**src/rtl/psram_async_sequencer.sv**
```systemverilog
// Asynchronous-mode PSRAM access sequencer: turns single-word valid/ready requests
// into registered CE/OE/WE/data-drive strobes with programmable wait and recovery time.
//
// state     | meaning
// ----------+---------------------------------------------------------------
// S_IDLE    | strobes inactive, ready for a request
// S_SETUP   | CE low, address/data settle, data drive on for writes
// S_ACCESS  | OE (read) or WE (write) low for WAIT_CYCLES clocks
// S_HOLD    | OE/WE released, CE still low, completion pulse
// S_RECOVER | CE high for RECOVER_CYCLES clocks before the next access
module psram_async_sequencer #(
  parameter int ADDR_W         = 23,
  parameter int DATA_W         = 16,
  parameter int WAIT_CYCLES    = 4,
  parameter int RECOVER_CYCLES = 1
) (
  input  logic              clk,
  input  logic              rst_n,
  input  logic              req_valid,
  output logic              req_ready,
  input  logic              req_we,
  input  logic [ADDR_W-1:0] req_addr,
  input  logic [DATA_W-1:0] req_wdata,
  output logic              rsp_valid,
  output logic [DATA_W-1:0] rsp_rdata,
  output logic [ADDR_W-1:0] mem_adr,
  output logic [DATA_W-1:0] mem_dout,
  output logic              mem_doe,
  input  logic [DATA_W-1:0] mem_din,
  output logic              ram_ce_n,
  output logic              mem_oe_n,
  output logic              mem_we_n
);

  localparam logic [2:0] S_IDLE    = 3'd0;
  localparam logic [2:0] S_SETUP   = 3'd1;
  localparam logic [2:0] S_ACCESS  = 3'd2;
  localparam logic [2:0] S_HOLD    = 3'd3;
  localparam logic [2:0] S_RECOVER = 3'd4;

  localparam int CNT_W = 16;
  localparam logic [CNT_W-1:0] WAIT_LAST = CNT_W'(WAIT_CYCLES - 1);
  localparam logic [CNT_W-1:0] REC_LAST  = CNT_W'((RECOVER_CYCLES > 0) ? RECOVER_CYCLES - 1 : 0);

  logic [2:0]        state_q, state_d;
  logic [CNT_W-1:0]  cnt_q, cnt_d;
  logic              we_q, we_d;
  logic [ADDR_W-1:0] adr_q, adr_d;
  logic [DATA_W-1:0] dout_q, dout_d;
  logic [DATA_W-1:0] rdata_q, rdata_d;
  logic              ce_n_q, oe_n_q, we_n_q, doe_q, rsp_q, rdy_q;
  logic              active_d;

  always_comb begin
    state_d = state_q;
    cnt_d   = cnt_q;
    we_d    = we_q;
    adr_d   = adr_q;
    dout_d  = dout_q;
    rdata_d = rdata_q;
    case (state_q)
      S_IDLE: begin
        if (req_valid) begin
          state_d = S_SETUP;
          we_d    = req_we;
          adr_d   = req_addr;
          dout_d  = req_wdata;
        end
      end
      S_SETUP: begin
        state_d = S_ACCESS;
        cnt_d   = '0;
      end
      S_ACCESS: begin
        if (cnt_q == WAIT_LAST) begin
          state_d = S_HOLD;
          if (!we_q) rdata_d = mem_din;
        end else begin
          cnt_d = cnt_q + 1'b1;
        end
      end
      S_HOLD: begin
        cnt_d   = '0;
        state_d = (RECOVER_CYCLES == 0) ? S_IDLE : S_RECOVER;
      end
      S_RECOVER: begin
        if (cnt_q == REC_LAST) state_d = S_IDLE;
        else                   cnt_d   = cnt_q + 1'b1;
      end
      default: state_d = S_IDLE;
    endcase
  end

  // Pin strobes are decoded from the next state so every output leaves a flop.
  assign active_d = (state_d == S_SETUP) || (state_d == S_ACCESS) || (state_d == S_HOLD);

  always_ff @(posedge clk or negedge rst_n) begin
    if (!rst_n) begin
      state_q <= S_IDLE;
      cnt_q   <= '0;
      we_q    <= 1'b0;
      adr_q   <= '0;
      dout_q  <= '0;
      rdata_q <= '0;
      ce_n_q  <= 1'b1;
      oe_n_q  <= 1'b1;
      we_n_q  <= 1'b1;
      doe_q   <= 1'b0;
      rsp_q   <= 1'b0;
      rdy_q   <= 1'b1;
    end else begin
      state_q <= state_d;
      cnt_q   <= cnt_d;
      we_q    <= we_d;
      adr_q   <= adr_d;
      dout_q  <= dout_d;
      rdata_q <= rdata_d;
      ce_n_q  <= !active_d;
      oe_n_q  <= !((state_d == S_ACCESS) && !we_d);
      we_n_q  <= !((state_d == S_ACCESS) && we_d);
      doe_q   <= active_d && we_d;
      rsp_q   <= (state_d == S_HOLD);
      rdy_q   <= (state_d == S_IDLE);
    end
  end

  assign req_ready = rdy_q;
  assign rsp_valid = rsp_q;
  assign rsp_rdata = rdata_q;
  assign mem_adr   = adr_q;
  assign mem_dout  = dout_q;
  assign mem_doe   = doe_q;
  assign ram_ce_n  = ce_n_q;
  assign mem_oe_n  = oe_n_q;
  assign mem_we_n  = we_n_q;

endmodule
```
**config.mk**
```make
export PLATFORM = ihp-sg13g2
export DESIGN_NAME = psram_async_sequencer
export DESIGN_NICKNAME = d
export VERILOG_FILES = /design/src/rtl/psram_async_sequencer.sv
export SDC_FILE = /design/constraint.sdc
export NUM_CORES = 1
export LEC_CHECK = 0
export ABC_AREA = 1
export ABC_CLOCK_PERIOD_IN_PS = 2800
export BUFFER_PORTS_ARGS = -buffer_cell sg13g2_buf_4
export CAP_MARGIN = 20
export CELL_PAD_IN_SITES_DETAIL_PLACEMENT = 1
export CELL_PAD_IN_SITES_GLOBAL_PLACEMENT = 1
export CORE_MARGIN = 17
export CORE_UTILIZATION = 44
export DETAILED_ROUTE_END_ITERATION = 16
export HOLD_SLACK_MARGIN = 0.12
export PLACE_DENSITY_LB_ADDON = 0.08
export SKIP_LAST_GASP = 1
export SLEW_MARGIN = 0
export SYNTH_ARGS = -nofsm -noshare
export SYNTH_HDL_FRONTEND = slang
export SYNTH_SLANG_ARGS = --single-unit
```
**constraint.sdc**
```tcl
create_clock -name clk -period 2.8 [get_ports clk]
set_input_delay 0.56 -clock clk [delete_from_list [all_inputs] [get_ports clk]]
set_output_delay 0.56 -clock clk [all_outputs]
set_load 0.05 [all_outputs]
```
**ihp-sg13g2_excerpts/config.mk**
```make
# Some lines of ihp-sg13g2/config.mk
# A value set with ?= is a default, which the design's own settings replace.
export DONT_USE_CELLS += \
sg13g2_lgcp_1 \
sg13g2_sighold \
sg13g2_slgcp_1 \
sg13g2_dfrbp_2
export IO_PLACER_V ?= Metal2
export IO_PLACER_H ?= Metal3
export MIN_ROUTING_LAYER    ?= Metal2
export MAX_ROUTING_LAYER    ?= Metal5
```
**ihp-sg13g2_excerpts/tech.lef**
```lef
# Some lines of ihp-sg13g2/lef/sg13g2_tech.lef
LAYER Metal1
  TYPE ROUTING ;
  DIRECTION HORIZONTAL ;
  PITCH 0.42 ;
  WIDTH 0.16 ;
END Metal1
LAYER Metal2
  TYPE ROUTING ;
  DIRECTION VERTICAL ;
  PITCH 0.48 ;
  WIDTH 0.20 ;
END Metal2
LAYER Metal3
  TYPE ROUTING ;
  DIRECTION HORIZONTAL ;
  PITCH 0.42 ;
  WIDTH 0.20 ;
END Metal3
LAYER Metal4
  TYPE ROUTING ;
  DIRECTION VERTICAL ;
  PITCH 0.48 ;
  WIDTH 0.20 ;
END Metal4
LAYER Metal5
  TYPE ROUTING ;
  DIRECTION HORIZONTAL ;
  PITCH 0.42 ;
  WIDTH 0.20 ;
END Metal5
# Some lines of ihp-sg13g2/lef/sg13g2_stdcell.lef
SITE CoreSite
  CLASS CORE ;
  SIZE 0.48 BY 3.78 ;
END CoreSite
```
**ihp-sg13g2_excerpts/setRC.tcl**
```tcl
# Some lines of ihp-sg13g2/setRC.tcl
# kohm/um and pF/um, for estimates until the routed wires are extracted.
set_layer_rc -layer Metal2 -resistance 2.53519E-03 -capacitance 1.69121E-04
set_layer_rc -layer Metal3 -resistance 1.54329E-03 -capacitance 1.82832E-04
set_layer_rc -layer Metal4 -resistance 6.31424E-04 -capacitance 1.66454E-04
set_layer_rc -layer Metal5 -resistance 6.84051E-04 -capacitance 8.57431E-05
set_wire_rc -signal -resistance 2.07259E-03 -capacitance 1.73072E-04
set_wire_rc -clock -resistance 2.48603E-03 -capacitance 1.44812E-04
```
**ihp-sg13g2_excerpts/cells.lib**
```liberty
/* Parts of the Liberty data used for synthesis and timing (excerpt, values as in the source).
   Cells: for some kinds of gate, the type with the most instances after synthesis of the first run.
   Some cells of the worst setup path after layout of the first run are included. Some of that
   path's arcs have their delay table, in full. Where several tables fit an arc's edges, the slowest
   sets its delay; tables that set no delay on this path are left out. Other cells, attributes and
   tables are omitted. */
/* ihp-sg13g2/lib/sg13g2_stdcell_typ_1p20V_25C.lib */
library (sg13g2_stdcell_typ_1p20V_25C) {
  delay_model : table_lookup;
  capacitive_load_unit (1,pf);
  leakage_power_unit : "1pW";
  time_unit : "1ns";
  voltage_unit : "1V";
  nom_temperature : 25;
  nom_voltage : 1.2;
  operating_conditions (sg13g2_stdcell_typ_1p20V_25C) {
    process : 1;
    temperature : 25;
    voltage : 1.2;
  }
  lu_table_template (TIMING_DELAY_7x7ds1) {
    variable_1 : input_net_transition;
    variable_2 : total_output_net_capacitance;
  }
  cell (sg13g2_dfrbpq_1) {
    area : 48.9888;
    cell_leakage_power : 510.516;
    pin (Q) {
      direction : "output";
      function : "IQ";
      timing () {
        related_pin : "CLK";
        timing_sense : non_unate;
        timing_type : rising_edge;
        cell_rise (TIMING_DELAY_7x7ds1) {
          index_1 ("0.0186, 0.0966, 0.174, 0.3294, 0.6408, 1.263, 2.5074");
          index_2 ("0.001, 0.0234, 0.039, 0.0648, 0.108, 0.18, 0.3");
          values ( \
            "0.156312, 0.221556, 0.264872, 0.336742, 0.456284, 0.655461, 0.98727", \
            "0.193883, 0.259702, 0.303134, 0.374646, 0.494267, 0.693571, 1.02603", \
            "0.219552, 0.28525, 0.328671, 0.400172, 0.519756, 0.718981, 1.05283", \
            "0.258003, 0.323679, 0.367198, 0.438686, 0.558207, 0.75734, 1.0894", \
            "0.313349, 0.378983, 0.422406, 0.494019, 0.613563, 0.812697, 1.14462", \
            "0.389671, 0.455303, 0.498808, 0.570266, 0.689911, 0.889149, 1.22102", \
            "0.492522, 0.55849, 0.601935, 0.673454, 0.793027, 0.992345, 1.32417" \
          );
        }
      }
    }
    pin (CLK) {
      direction : "input";
      capacitance : 0.00276968;
    }
    pin (D) {
      direction : "input";
      capacitance : 0.00141962;
    }
    pin (RESET_B) {
      direction : "input";
      capacitance : 0.00508666;
    }
    ff (IQ,IQN) {
      clear : "RESET_B'";
      clocked_on : "CLK";
      next_state : "D";
    }
  }
  cell (sg13g2_inv_1) {
    area : 5.4432;
    cell_leakage_power : 63.0032;
    pin (Y) {
      direction : "output";
      function : "!(A)";
    }
    pin (A) {
      direction : "input";
      capacitance : 0.00286745;
    }
  }
  cell (sg13g2_mux2_1) {
    area : 18.144;
    cell_leakage_power : 246.339;
    pin (X) {
      direction : "output";
      function : "(!S*A0)+(S*A1)";
      timing () {
        related_pin : "S";
        timing_sense : negative_unate;
        timing_type : combinational;
        when : "(A0 * !A1)";
        cell_rise (TIMING_DELAY_7x7ds1) {
          index_1 ("0.0186, 0.0966, 0.174, 0.3294, 0.6408, 1.263, 2.5074");
          index_2 ("0.001, 0.0234, 0.039, 0.0648, 0.108, 0.18, 0.3");
          values ( \
            "0.115562, 0.184804, 0.228487, 0.300162, 0.420002, 0.619189, 0.950864", \
            "0.148863, 0.218209, 0.261906, 0.333675, 0.453421, 0.652689, 0.984593", \
            "0.169573, 0.238893, 0.282511, 0.354227, 0.473924, 0.673092, 1.00505", \
            "0.198968, 0.268352, 0.312032, 0.383808, 0.503451, 0.702602, 1.03451", \
            "0.239616, 0.309238, 0.352924, 0.424786, 0.544443, 0.743686, 1.07545", \
            "0.291374, 0.361519, 0.405289, 0.477068, 0.596893, 0.796155, 1.12786", \
            "0.354329, 0.426147, 0.46997, 0.541779, 0.661602, 0.861093, 1.19323" \
          );
        }
      }
    }
    pin (A0) {
      direction : "input";
      capacitance : 0.00278055;
    }
    pin (A1) {
      direction : "input";
      capacitance : 0.00288461;
    }
    pin (S) {
      direction : "input";
      capacitance : 0.00505031;
    }
  }
}
```
# --- Use of the excerpt's cells after synthesis of the first run ---
synth_cell_usage:
  columns: ["lib_cell", "n", "area_um2"]
  rows:
  - ["dfrbpq_1", 81, 3968.1]
  - ["mux2_1", 49, 889.1]
  - ["inv_1", 27, 147.0]
  - ["types not in the excerpt (25)", 126, 1204.7]
  - ["all cells", 283, 6208.8]

# --- Worst setup path after layout of the first run, arc by arc ---
# With extracted wires. A load is pins plus wire; the timer also models wire resistance, so a delay can differ from the table's value at that load.
layout_launch:
  path_type: "flip-flop to flip-flop"
  launch_clock_arrival_ns: 0.3350
layout_path_arcs:
  columns: ["lib_cell", "arc", "edge_in_out", "wire_delay_in_ns", "input_slew_ns", "load_pF", "cell_delay_ns", "t_out_ns"]
  rows:
  - ["dfrbpq_1", "CLK -> Q", "rise -> rise", 0.0000, 0.0326, 0.0205, 0.2198, 0.5549]
  - ["nand2_2", "B -> Y", "rise -> fall", 0.0003, 0.0906, 0.0244, 0.1124, 0.6675]
  - ["nor4_2", "D -> Y", "fall -> rise", 0.0002, 0.0894, 0.0076, 0.1245, 0.7922]
  - ["and3_1", "A -> X", "rise -> rise", 0.0000, 0.1286, 0.0248, 0.2117, 1.0039]
  - ["nand2_2", "A -> Y", "rise -> fall", 0.0005, 0.1127, 0.0378, 0.1518, 1.1562]
  - ["buf_1", "A -> X", "fall -> fall", 0.0007, 0.1358, 0.0455, 0.2017, 1.3587]
  - ["mux2_1", "S -> X", "fall -> rise", 0.0006, 0.1459, 0.0033, 0.1691, 1.5284]
layout_path_end:
  arrival_ns: 1.5284
  required_time_ns: 3.0178
  setup_slack_ns: 1.4894

==> metrics.md, run 1 <==
| Metric | Value |
|---|---|
| Layout cell share with drive strength beyond 1 | `34.74%` |
| Max-fanout violation count | `1` |
| Die area | `23340 um2` |
| Setup bufs post-CTS | `0` |
| Syn Inst Count | `283` |
| Final nets | `495` |
| Clock Latency Late Sink | `0.34 ns` |
| Boundary Pins | `120` |
| Fin area | `8481 um2` |
| Fmax | `0.7630 GHz` |
| Post-DP Area | `8007 um2` |
| Post-synthesis cell area | `6209 um2` |
| Root buf cell | `buf_4` |
| Sequential fraction of the synthesis area | `63.91%` |
| Final hold vios | `0` |
| Tmin final | `1.311 ns` |
| Fin crit share | `46.81%` |
| Worst min path class | `reg2reg` |
| Max FO, Critical Path | `7` |
| Die Y | `152.8 um` |
| Peak supply drop | `7.891 mV` |
| Rows | `30` |
| Clock skew | `0.005297 ns` |
| Starting Density | `46.37%` |
| CTS tree | `built` |
| Final Total Pwr | `5.237 mW` |
| Initial antenna violation count | `0` |
| CTS Hold Bufs | `0` |
| Number of instances in the placed design | `417` |
| Kind of end point of the critical path | `flip-flop` |
| Vias | `2474` |
| Placer Congestion | `0.5571` |
| Setup CP Type | `reg2reg` |
| Largest net degree at the start of global routing | `17` |
| Clock Power Share | `14.5%` |
| Slew Limit Fails | `0` |
| GRT Residual Overflow | `0` |
| Core region area | `13390 um2` |
| Setup violators final | `0` |
| N_taps | `0` |
| Via density | `5.510` |
| Final ANT Viol Nets | `0` |
| Htree depth | `4` |
| Buffers on Ports | `119` |
| Final worst slack | `1.489 ns` |
| Reg power frac | `46.4%` |
| Comb pwr share | `39.0%` |
| Rel. slew slack | `90.65%` |
| WP data arrival | `1.53 ns` |
| Vias in the first global route | `2736` |
| CTS Sinks | `81` |
| Yosys warnings | `1` |
| Synth cell types | `28` |
| Leakage | `334.0 nW` |
| Failing checks | `fanout limit` |
| Clock-pin slew on the worst setup and hold paths | `0.03 ns` |
| DRT iter0 DRCs | `110` |
| Internal power | `3.531 mW` |
| Post-Route WL | `12.99 mm` |
| Max-cap violations | `0` |
| Cts bufs inserted | `17` |
| Wire per inst | `28.92 um` |
| NetSw | `1.706 mW` |
| Slew @ Worst Pin | `0.2346 ns` |
| Mapped Nets | `342` |
| P&R area growth vs syn | `36.59%` |
| Layout Cells excl Fill | `449` |
| Clock tree buffer depth | `2` |
| Total Routing Usage GR | `7.927%` |
| Pre-CTS setup slack | `1.183 ns` |
| Pre-antenna DRT Iters | `4` |
| Post-CTS Resized | `0` |
| Setup_tns | `0 ns` |
| CP Launch Type | `flip-flop` |
| Die width | `152.8 um` |
| Power Density | `617.6 nW/um2` |
| Switching share of power | `32.57%` |
| Worst Path Required | `3.02 ns` |
| Antenna fix cells | `0` |
| First-pass GRT wire length | `20.22 mm` |
| Yosys reg bits | `81` |
| Status | `finished with violations` |
| Final HPWL DP | `10.53 mm` |
| # DRC | `0` |
| RSZ-0062 raised after global routing | `no` |
| Synthesized area per cell | `21.94 um2` |
[logic make-up (layout without fill, tap and decap cells)]
kind of cell,after synthesis,after routing,share of synthesized area [%]
AND/OR/NAND/NOR,84,84,11.69
flip-flops,81,81,63.91
multiplexers,55,55,16.25
buffers and inverters,37,203,4.150
AO/OA/AOI/OAI,26,26,4.002
[cells in the mapped netlist, drive strengths merged]
cell	instances	area [um2]
nand3	11	99.79
dfrbpq	81	3968
nand2	28	210.5
and3	1	12.70
nor4	2	32.66
nor3	3	41.73
a22oi	2	21.70
buf	8	96.16
nand3b	1	12.70
nand4	1	10.89
a21o	1	12.70
mux2	55	1009
inv	29	161.5
a21oi	12	114.3
nor2b	2	18.14
o21ai	11	99.79
nor2	29	232.2
and2	1	9.072
nand2b	5	45.36
[layer usage]
| metal | up-vias | routed length (um) | GRT usage [%] |
|---|---|---|---|
| Metal4 | 0 | 124 | 0.1169 |
| Metal2 | 1126 | 7150 | 20.41 |
| Metal3 | 18 | 5712 | 12.18 |
| Metal1 | 1330 | - | - |
| Metal5 | - | 0 | 0 |
[stage by stage]
| stage | hold slack, ns | utilization (%) |
|---|---|---|
| after global routing | 0.3246 | 63.33 |
| after detailed placement | 0.2944 | 59.80 |
| after CTS | 0.3059 | 63.33 |
| after global placement | 0.2809 | 59.80 |
| final | 0.3019 | 63.33 |
| after floorplan | 0.2709 | - |
[critical path, cell delays in order (launching register included)]
cell	delay, ns
dfrbpq_1	0.22
nand2_2	0.11
nor4_2	0.12
and3_1	0.21
nand2_2	0.15
buf_1	0.20
mux2_1	0.17
[state kept, by name, indices dropped and copies added (netlist names)]
name       flops
mem_adr       23
mem_doe        1
rsp_valid      1
we_q           1
mem_oe_n       1
rsp_rdata     16
cnt_q         16
req_ready      1
mem_we_n       1
mem_dout      16
ram_ce_n       1
state_q        3
[layout make-up]
class	count	area [um2]
sequential	81	3968
clock inverter	15	81.65
fill	799	4910
clock buffer	17	391.9
multi-input combinational	165	1983
inverter	29	161.5
timing repair buffer	142	1894
[power by group through the flow]
stage	logic [mW]	clock network, mW	registers [mW]
3_5_place_dp	2.06	0	2.45
3_3_place_gp	2.03	0	2.44
2_1_floorplan	0.657	0	3.06
4_1_cts	2.08	0.774	2.44
5_1_grt	2.18	0.824	2.48
6_report	2.04	0.761	2.43
[path summary, 6_finish.rpt]
| check | from | end | slack, ns | cells past startpoint |
|---|---|---|---|---|
| setup reg to reg | cnt_q[0]$_DFFE_PN0P_ | rsp_rdata[11]$_DFFE_PN0P_ | 1.49 | 6 |
| hold / removal | cnt_q[3]$_DFFE_PN0P_ | cnt_q[3]$_DFFE_PN0P_ | 0.30 | 2 |
| min in group asynchronous | rst_n | rsp_rdata[5]$_DFFE_PN0P_ | 0.43 | 1 |
| hold reg to reg | cnt_q[3]$_DFFE_PN0P_ | cnt_q[3]$_DFFE_PN0P_ | 0.30 | 2 |
| max in group asynchronous | rst_n | mem_adr[17]$_DFFE_PN0P_ | 1.67 | 4 |
| setup / recovery | cnt_q[0]$_DFFE_PN0P_ | rsp_rdata[11]$_DFFE_PN0P_ | 1.49 | 6 |
[placed cells by master (no fill, tap or decap), types with 2 or more instances in the layout]
cell and n:
buf_4 120, dfrbpq_1 81, mux2_1 49, inv_1 42, nand2_1 26, nor2_1 23
buf_1 23, buf_8 16, nand3_1 11, o21ai_1 11, a21oi_1 11, nor2_2 6
mux2_2 6, nand2b_1 5, nor2b_1 2, nand2_2 2, inv_2 2, nor3_2 2
a22oi_1 2
Power figures use the tool's default switching activity.
==> run 2, diff against run 1 <==
ABC_AREA = 0   (was 1)
ABC_CLOCK_PERIOD_IN_PS = 1300   (was 2800)
CORE_UTILIZATION = 42   (was 44)
clock period = 1.3 ns   (was 2.8 ns; I/O delays follow)
==> metrics.md, run 2 <==
| Metric | Value |
|---|---|
| Multi-input gate area | `2088 um2 (+5.3%)` |
| Worst hold path startpoint | `mem_din[0]` |
| Power Density | `1197 nW/um2 (+94%)` |
| NetSw | `3.858 mW (+130%)` |
| Tmin final | `1.314 ns (+0.002951 ns)` |
| Final HPWL DP | `10.87 mm (+3.3%)` |
| Pre-antenna DRT Iters | `4 (unchanged)` |
| Crit path largest cell delay | `0.20 ns (-0.02 ns)` |
| Internal power | `7.788 mW (+120%)` |
| P&R area growth vs syn | `56.81%` |
| Worst reg2reg path startpoint | `cnt_q[3]$_DFFE_PN0P_` |
| Antenna fix cells | `0 (unchanged)` |
| Post-Route WL | `17.14 mm (+32%)` |
| Status | `finished with violations` |
| Synthesized area per cell | `24.24 um2 (+10%)` |
| Layout cell share with drive strength beyond 1 | `32.04% (-2.7 points)` |
| Clock Power Share | `14.4% (about the same)` |
| Placer Congestion | `0.5155 (-7.5%)` |
| Count leader, synth | `dfrbpq_1` |
| R2r endpoint | `rsp_rdata[7]$_DFFE_PN0P_` |
| Post-synth top area share | `63.95% (about the same)` |
| Sequential fraction of the synthesis area | `63.95% (about the same)` |
| Wire per inst | `33.29 um (+15%)` |
| Die area | `24200 um2 (+3.6%)` |
| Final ANT Viol Nets | `0 (unchanged)` |
| Final Total Pwr | `11.65 mW (+120%)` |
| DRT iter0 DRCs | `126 (+15%)` |
| Comb pwr share | `40.1% (+1.1 points)` |
| CTS Sinks | `81 (unchanged)` |
| Vias | `2878 (+16%)` |
| CTS tree | `built` |
| GRT Residual Overflow | `0 (unchanged)` |
| Largest net degree at the start of global routing | `17 (unchanged)` |
| Cts bufs inserted | `17 (unchanged)` |
| Root buf cell | `buf_4` |
| Top post-synthesis cells by count | `dfrbpq_1, mux2_1, nor2_1` |
| Clock skew | `0.004245 ns (-0.001052 ns)` |
| Fin crit share | `101.0% (+54 points)` |
| Setup_tns | `-0.01357 ns (-0.01357 ns)` |
| Die Y | `155.6 um (+1.8%)` |
| Peak supply drop | `14.29 mV (+81%)` |
| Fmax | `0.7613 GHz (-0.22%)` |
| WP data arrival | `1.52 ns (about the same)` |
| Slew @ Worst Pin | `0.2246 ns (-0.009989 ns)` |
| Synth cell types | `29 (+3.6%)` |
| Storage element area | `3972 um2 (about the same)` |
| Rel. slew slack | `91.04% (+0.40 points)` |
| Htree depth | `4 (unchanged)` |
| N_taps | `0 (unchanged)` |
| Via density | `5.588 (+1.4%)` |
| Boundary Pins | `120 (unchanged)` |
| Layout fillers | `794 (-0.63%)` |
| Buffers on Ports | `119 (unchanged)` |
| Post-synthesis cell area | `6205 um2 (about the same)` |
| Setup CP Type | `reg2reg` |
| Clock-pin slew on the worst setup and hold paths | `0.03 ns (about the same)` |
| Starting Density | `43.78% (-2.6 points)` |
| Flop2flop setup slack | `-0.01 ns (-1.50 ns)` |
| CP Launch Type | `flip-flop` |
| Mapped Nets | `315 (-7.9%)` |
| Yosys top cell by area | `dfrbpq_1` |
| Most common cell after layout, fill and taps aside | `buf_4` |
| Final nets | `561 (+13%)` |
| # DRC | `0 (unchanged)` |
| First-pass GRT wire length | `24.16 mm (+19%)` |
| Final hold vios | `0 (unchanged)` |
| Post-synth top flop | `dfrbpq_1` |
| CP max-delay cell | `dfrbpq_1` |
| Die width | `155.6 um (+1.8%)` |
| Clock Latency Late Sink | `0.33 ns (about the same)` |
| RSZ-0062 raised after global routing | `yes` |
| Max FO, Critical Path | `3 (-4)` |
| Reg power frac | `45.5% (-0.9 points)` |
| Worst Path Required | `1.51 ns (-1.51 ns)` |
| Total Routing Usage GR | `9.212% (+1.3 points)` |
| Vias in the first global route | `3070 (+12%)` |
| Slew Limit Fails | `0 (unchanged)` |
| Hold EP | `rsp_rdata[0]$_DFFE_PN0P_` |
| Leakage | `323.7 nW (-3.1%)` |
| Initial antenna violation count | `0 (unchanged)` |
| Most frequent cells in the layout | `buf_4, dfrbpq_1, mux2_1` |
| Final worst slack | `-0.01357 ns (-1.503 ns)` |
| Core region area | `14170 um2 (+5.9%)` |
| Kind of end point of the critical path | `flip-flop` |
| CP Cell Sequence | `nor4_2 > and4_1 > nand4_1 > nor2_2 > buf_2 > buf_1 > mux2_1` |
| Max reg flops | `23 (unchanged)` |
| Max-cap violations | `0 (unchanged)` |
| Yosys reg bits | `81 (unchanged)` |
| Syn Inst Count | `256 (-9.5%)` |
| Worst min path class | `in2reg` |
| Switching share of power | `33.12% (+0.55 points)` |
| Hold Crit Depth | `2 (unchanged)` |
| Reg2reg path depth | `7 (+1)` |
| Yosys warnings | `1 (unchanged)` |
| Hold slack | `0.1473 ns (-0.1546 ns)` |
| Failing checks | `fanout limit, setup timing` |
| Max-fanout violation count | `1 (unchanged)` |
| Rows | `31 (+3.3%)` |
| Top post-synthesis cells by area | `dfrbpq_1, mux2_1, nor2_1` |
| Clock tree buffer depth | `2 (unchanged)` |
| Setup violators final | `1 (+1)` |
==> run 2: area by class of cell <==
| type | count | share of cell area [%] |
|---|---|---|
| clock buffer | 17 | 4.028 |
| clock inverter | 15 | 0.8391 |
| inverter | 9 | 0.5034 |
| sequential | 81 | 40.82 |
| timing repair buffer | 239 | 32.35 |
| multi-input combinational | 154 | 21.46 |
==> run 2: routing by layer <==
layer,global-route usage [%],routed length (um),up-vias
Metal5,0,0,-
Metal4,0.01887,149,0
Metal3,13.29,6791,27
Metal2,24.89,10200,1370
Metal1,-,-,1481
==> run 2: worst max-delay path by stage <==
stage / from / end / slack, ns / cells after the start
final: cnt_q[3]$_DFFE_PN0P_ / rsp_rdata[7]$_DFFE_PN0P_ / -0.01 / 7
after global routing: cnt_q[5]$_DFFE_PN0P_ / rsp_rdata[7]$_DFFE_PN0P_ / -0.10 / 7
after CTS: cnt_q[5]$_DFFE_PN0P_ / rsp_rdata[0]$_DFFE_PN0P_ / -0.006 / 6
after detailed placement: cnt_q[5]$_DFFE_PN0P_ / rsp_rdata[4]$_DFFE_PN0P_ / -0.01 / 6
after global placement: cnt_q[9]$_DFFE_PN0P_ / rsp_rdata[1]$_DFFE_PN0P_ / 0.02 / 6
after floorplan: cnt_q[9]$_DFFE_PN0P_ / rsp_rdata[10]$_DFFE_PN0P_ / 0.004 / 7
==> run 2: worst max-delay path, delay by kind of cell (launching register included) <==
kind	cells	cell delay, ns
flops	1	0.20
simple gates	4	0.61
mux	1	0.18
buf+inv	2	0.21
==> run 2: repair_timing <==
item                                    4_1_cts  5_1_grt
hold buffers                                 47        7
setup buffers                                 0        7
endpoints found under the setup margin        7       32
hold endpoints to repair                     48        7
gates resized for setup                       2       10
pin swaps                                     1        5
==> run 2: kinds of logic after synthesis <==
kind of cell / count (synthesis) / synth area share [%]
AOI/OAI and AO/OA: 16 / 2.573
xor gates and xnor gates: 3 / 0.7018
buffers and inverters: 21 / 2.602
DFF: 81 / 63.95
muxes: 64 / 18.89
and+or+nand+nor: 71 / 11.29
==> run 2: power groups by stage <==
stage / Combinational [mW] / Clock (mW) / Sequential (mW)
floorplan: 1.34 / 0 / 6.57
CTS: 4.54 / 1.69 / 5.25
detailed placement: 4.42 / 0 / 5.27
global route: 4.92 / 1.82 / 5.39
global placement: 4.37 / 0 / 5.23
finish: 4.67 / 1.67 / 5.30
==> run 2: stage by stage <==
step | instances | worst slack [ns] | util (%) | instance area [um2]
6_report | 515 | -0.01357 | 68.65 | 9731
5_1_grt | 515 | -0.1045 | 68.65 | 9731
4_1_cts | 501 | -0.006446 | 67.19 | 9524
3_5_place_dp | 422 | -0.01445 | 58.36 | 8272
3_3_place_gp | 422 | 0.01643 | 58.36 | 8272
2_1_floorplan | 256 | 0.004177 | - | 6205
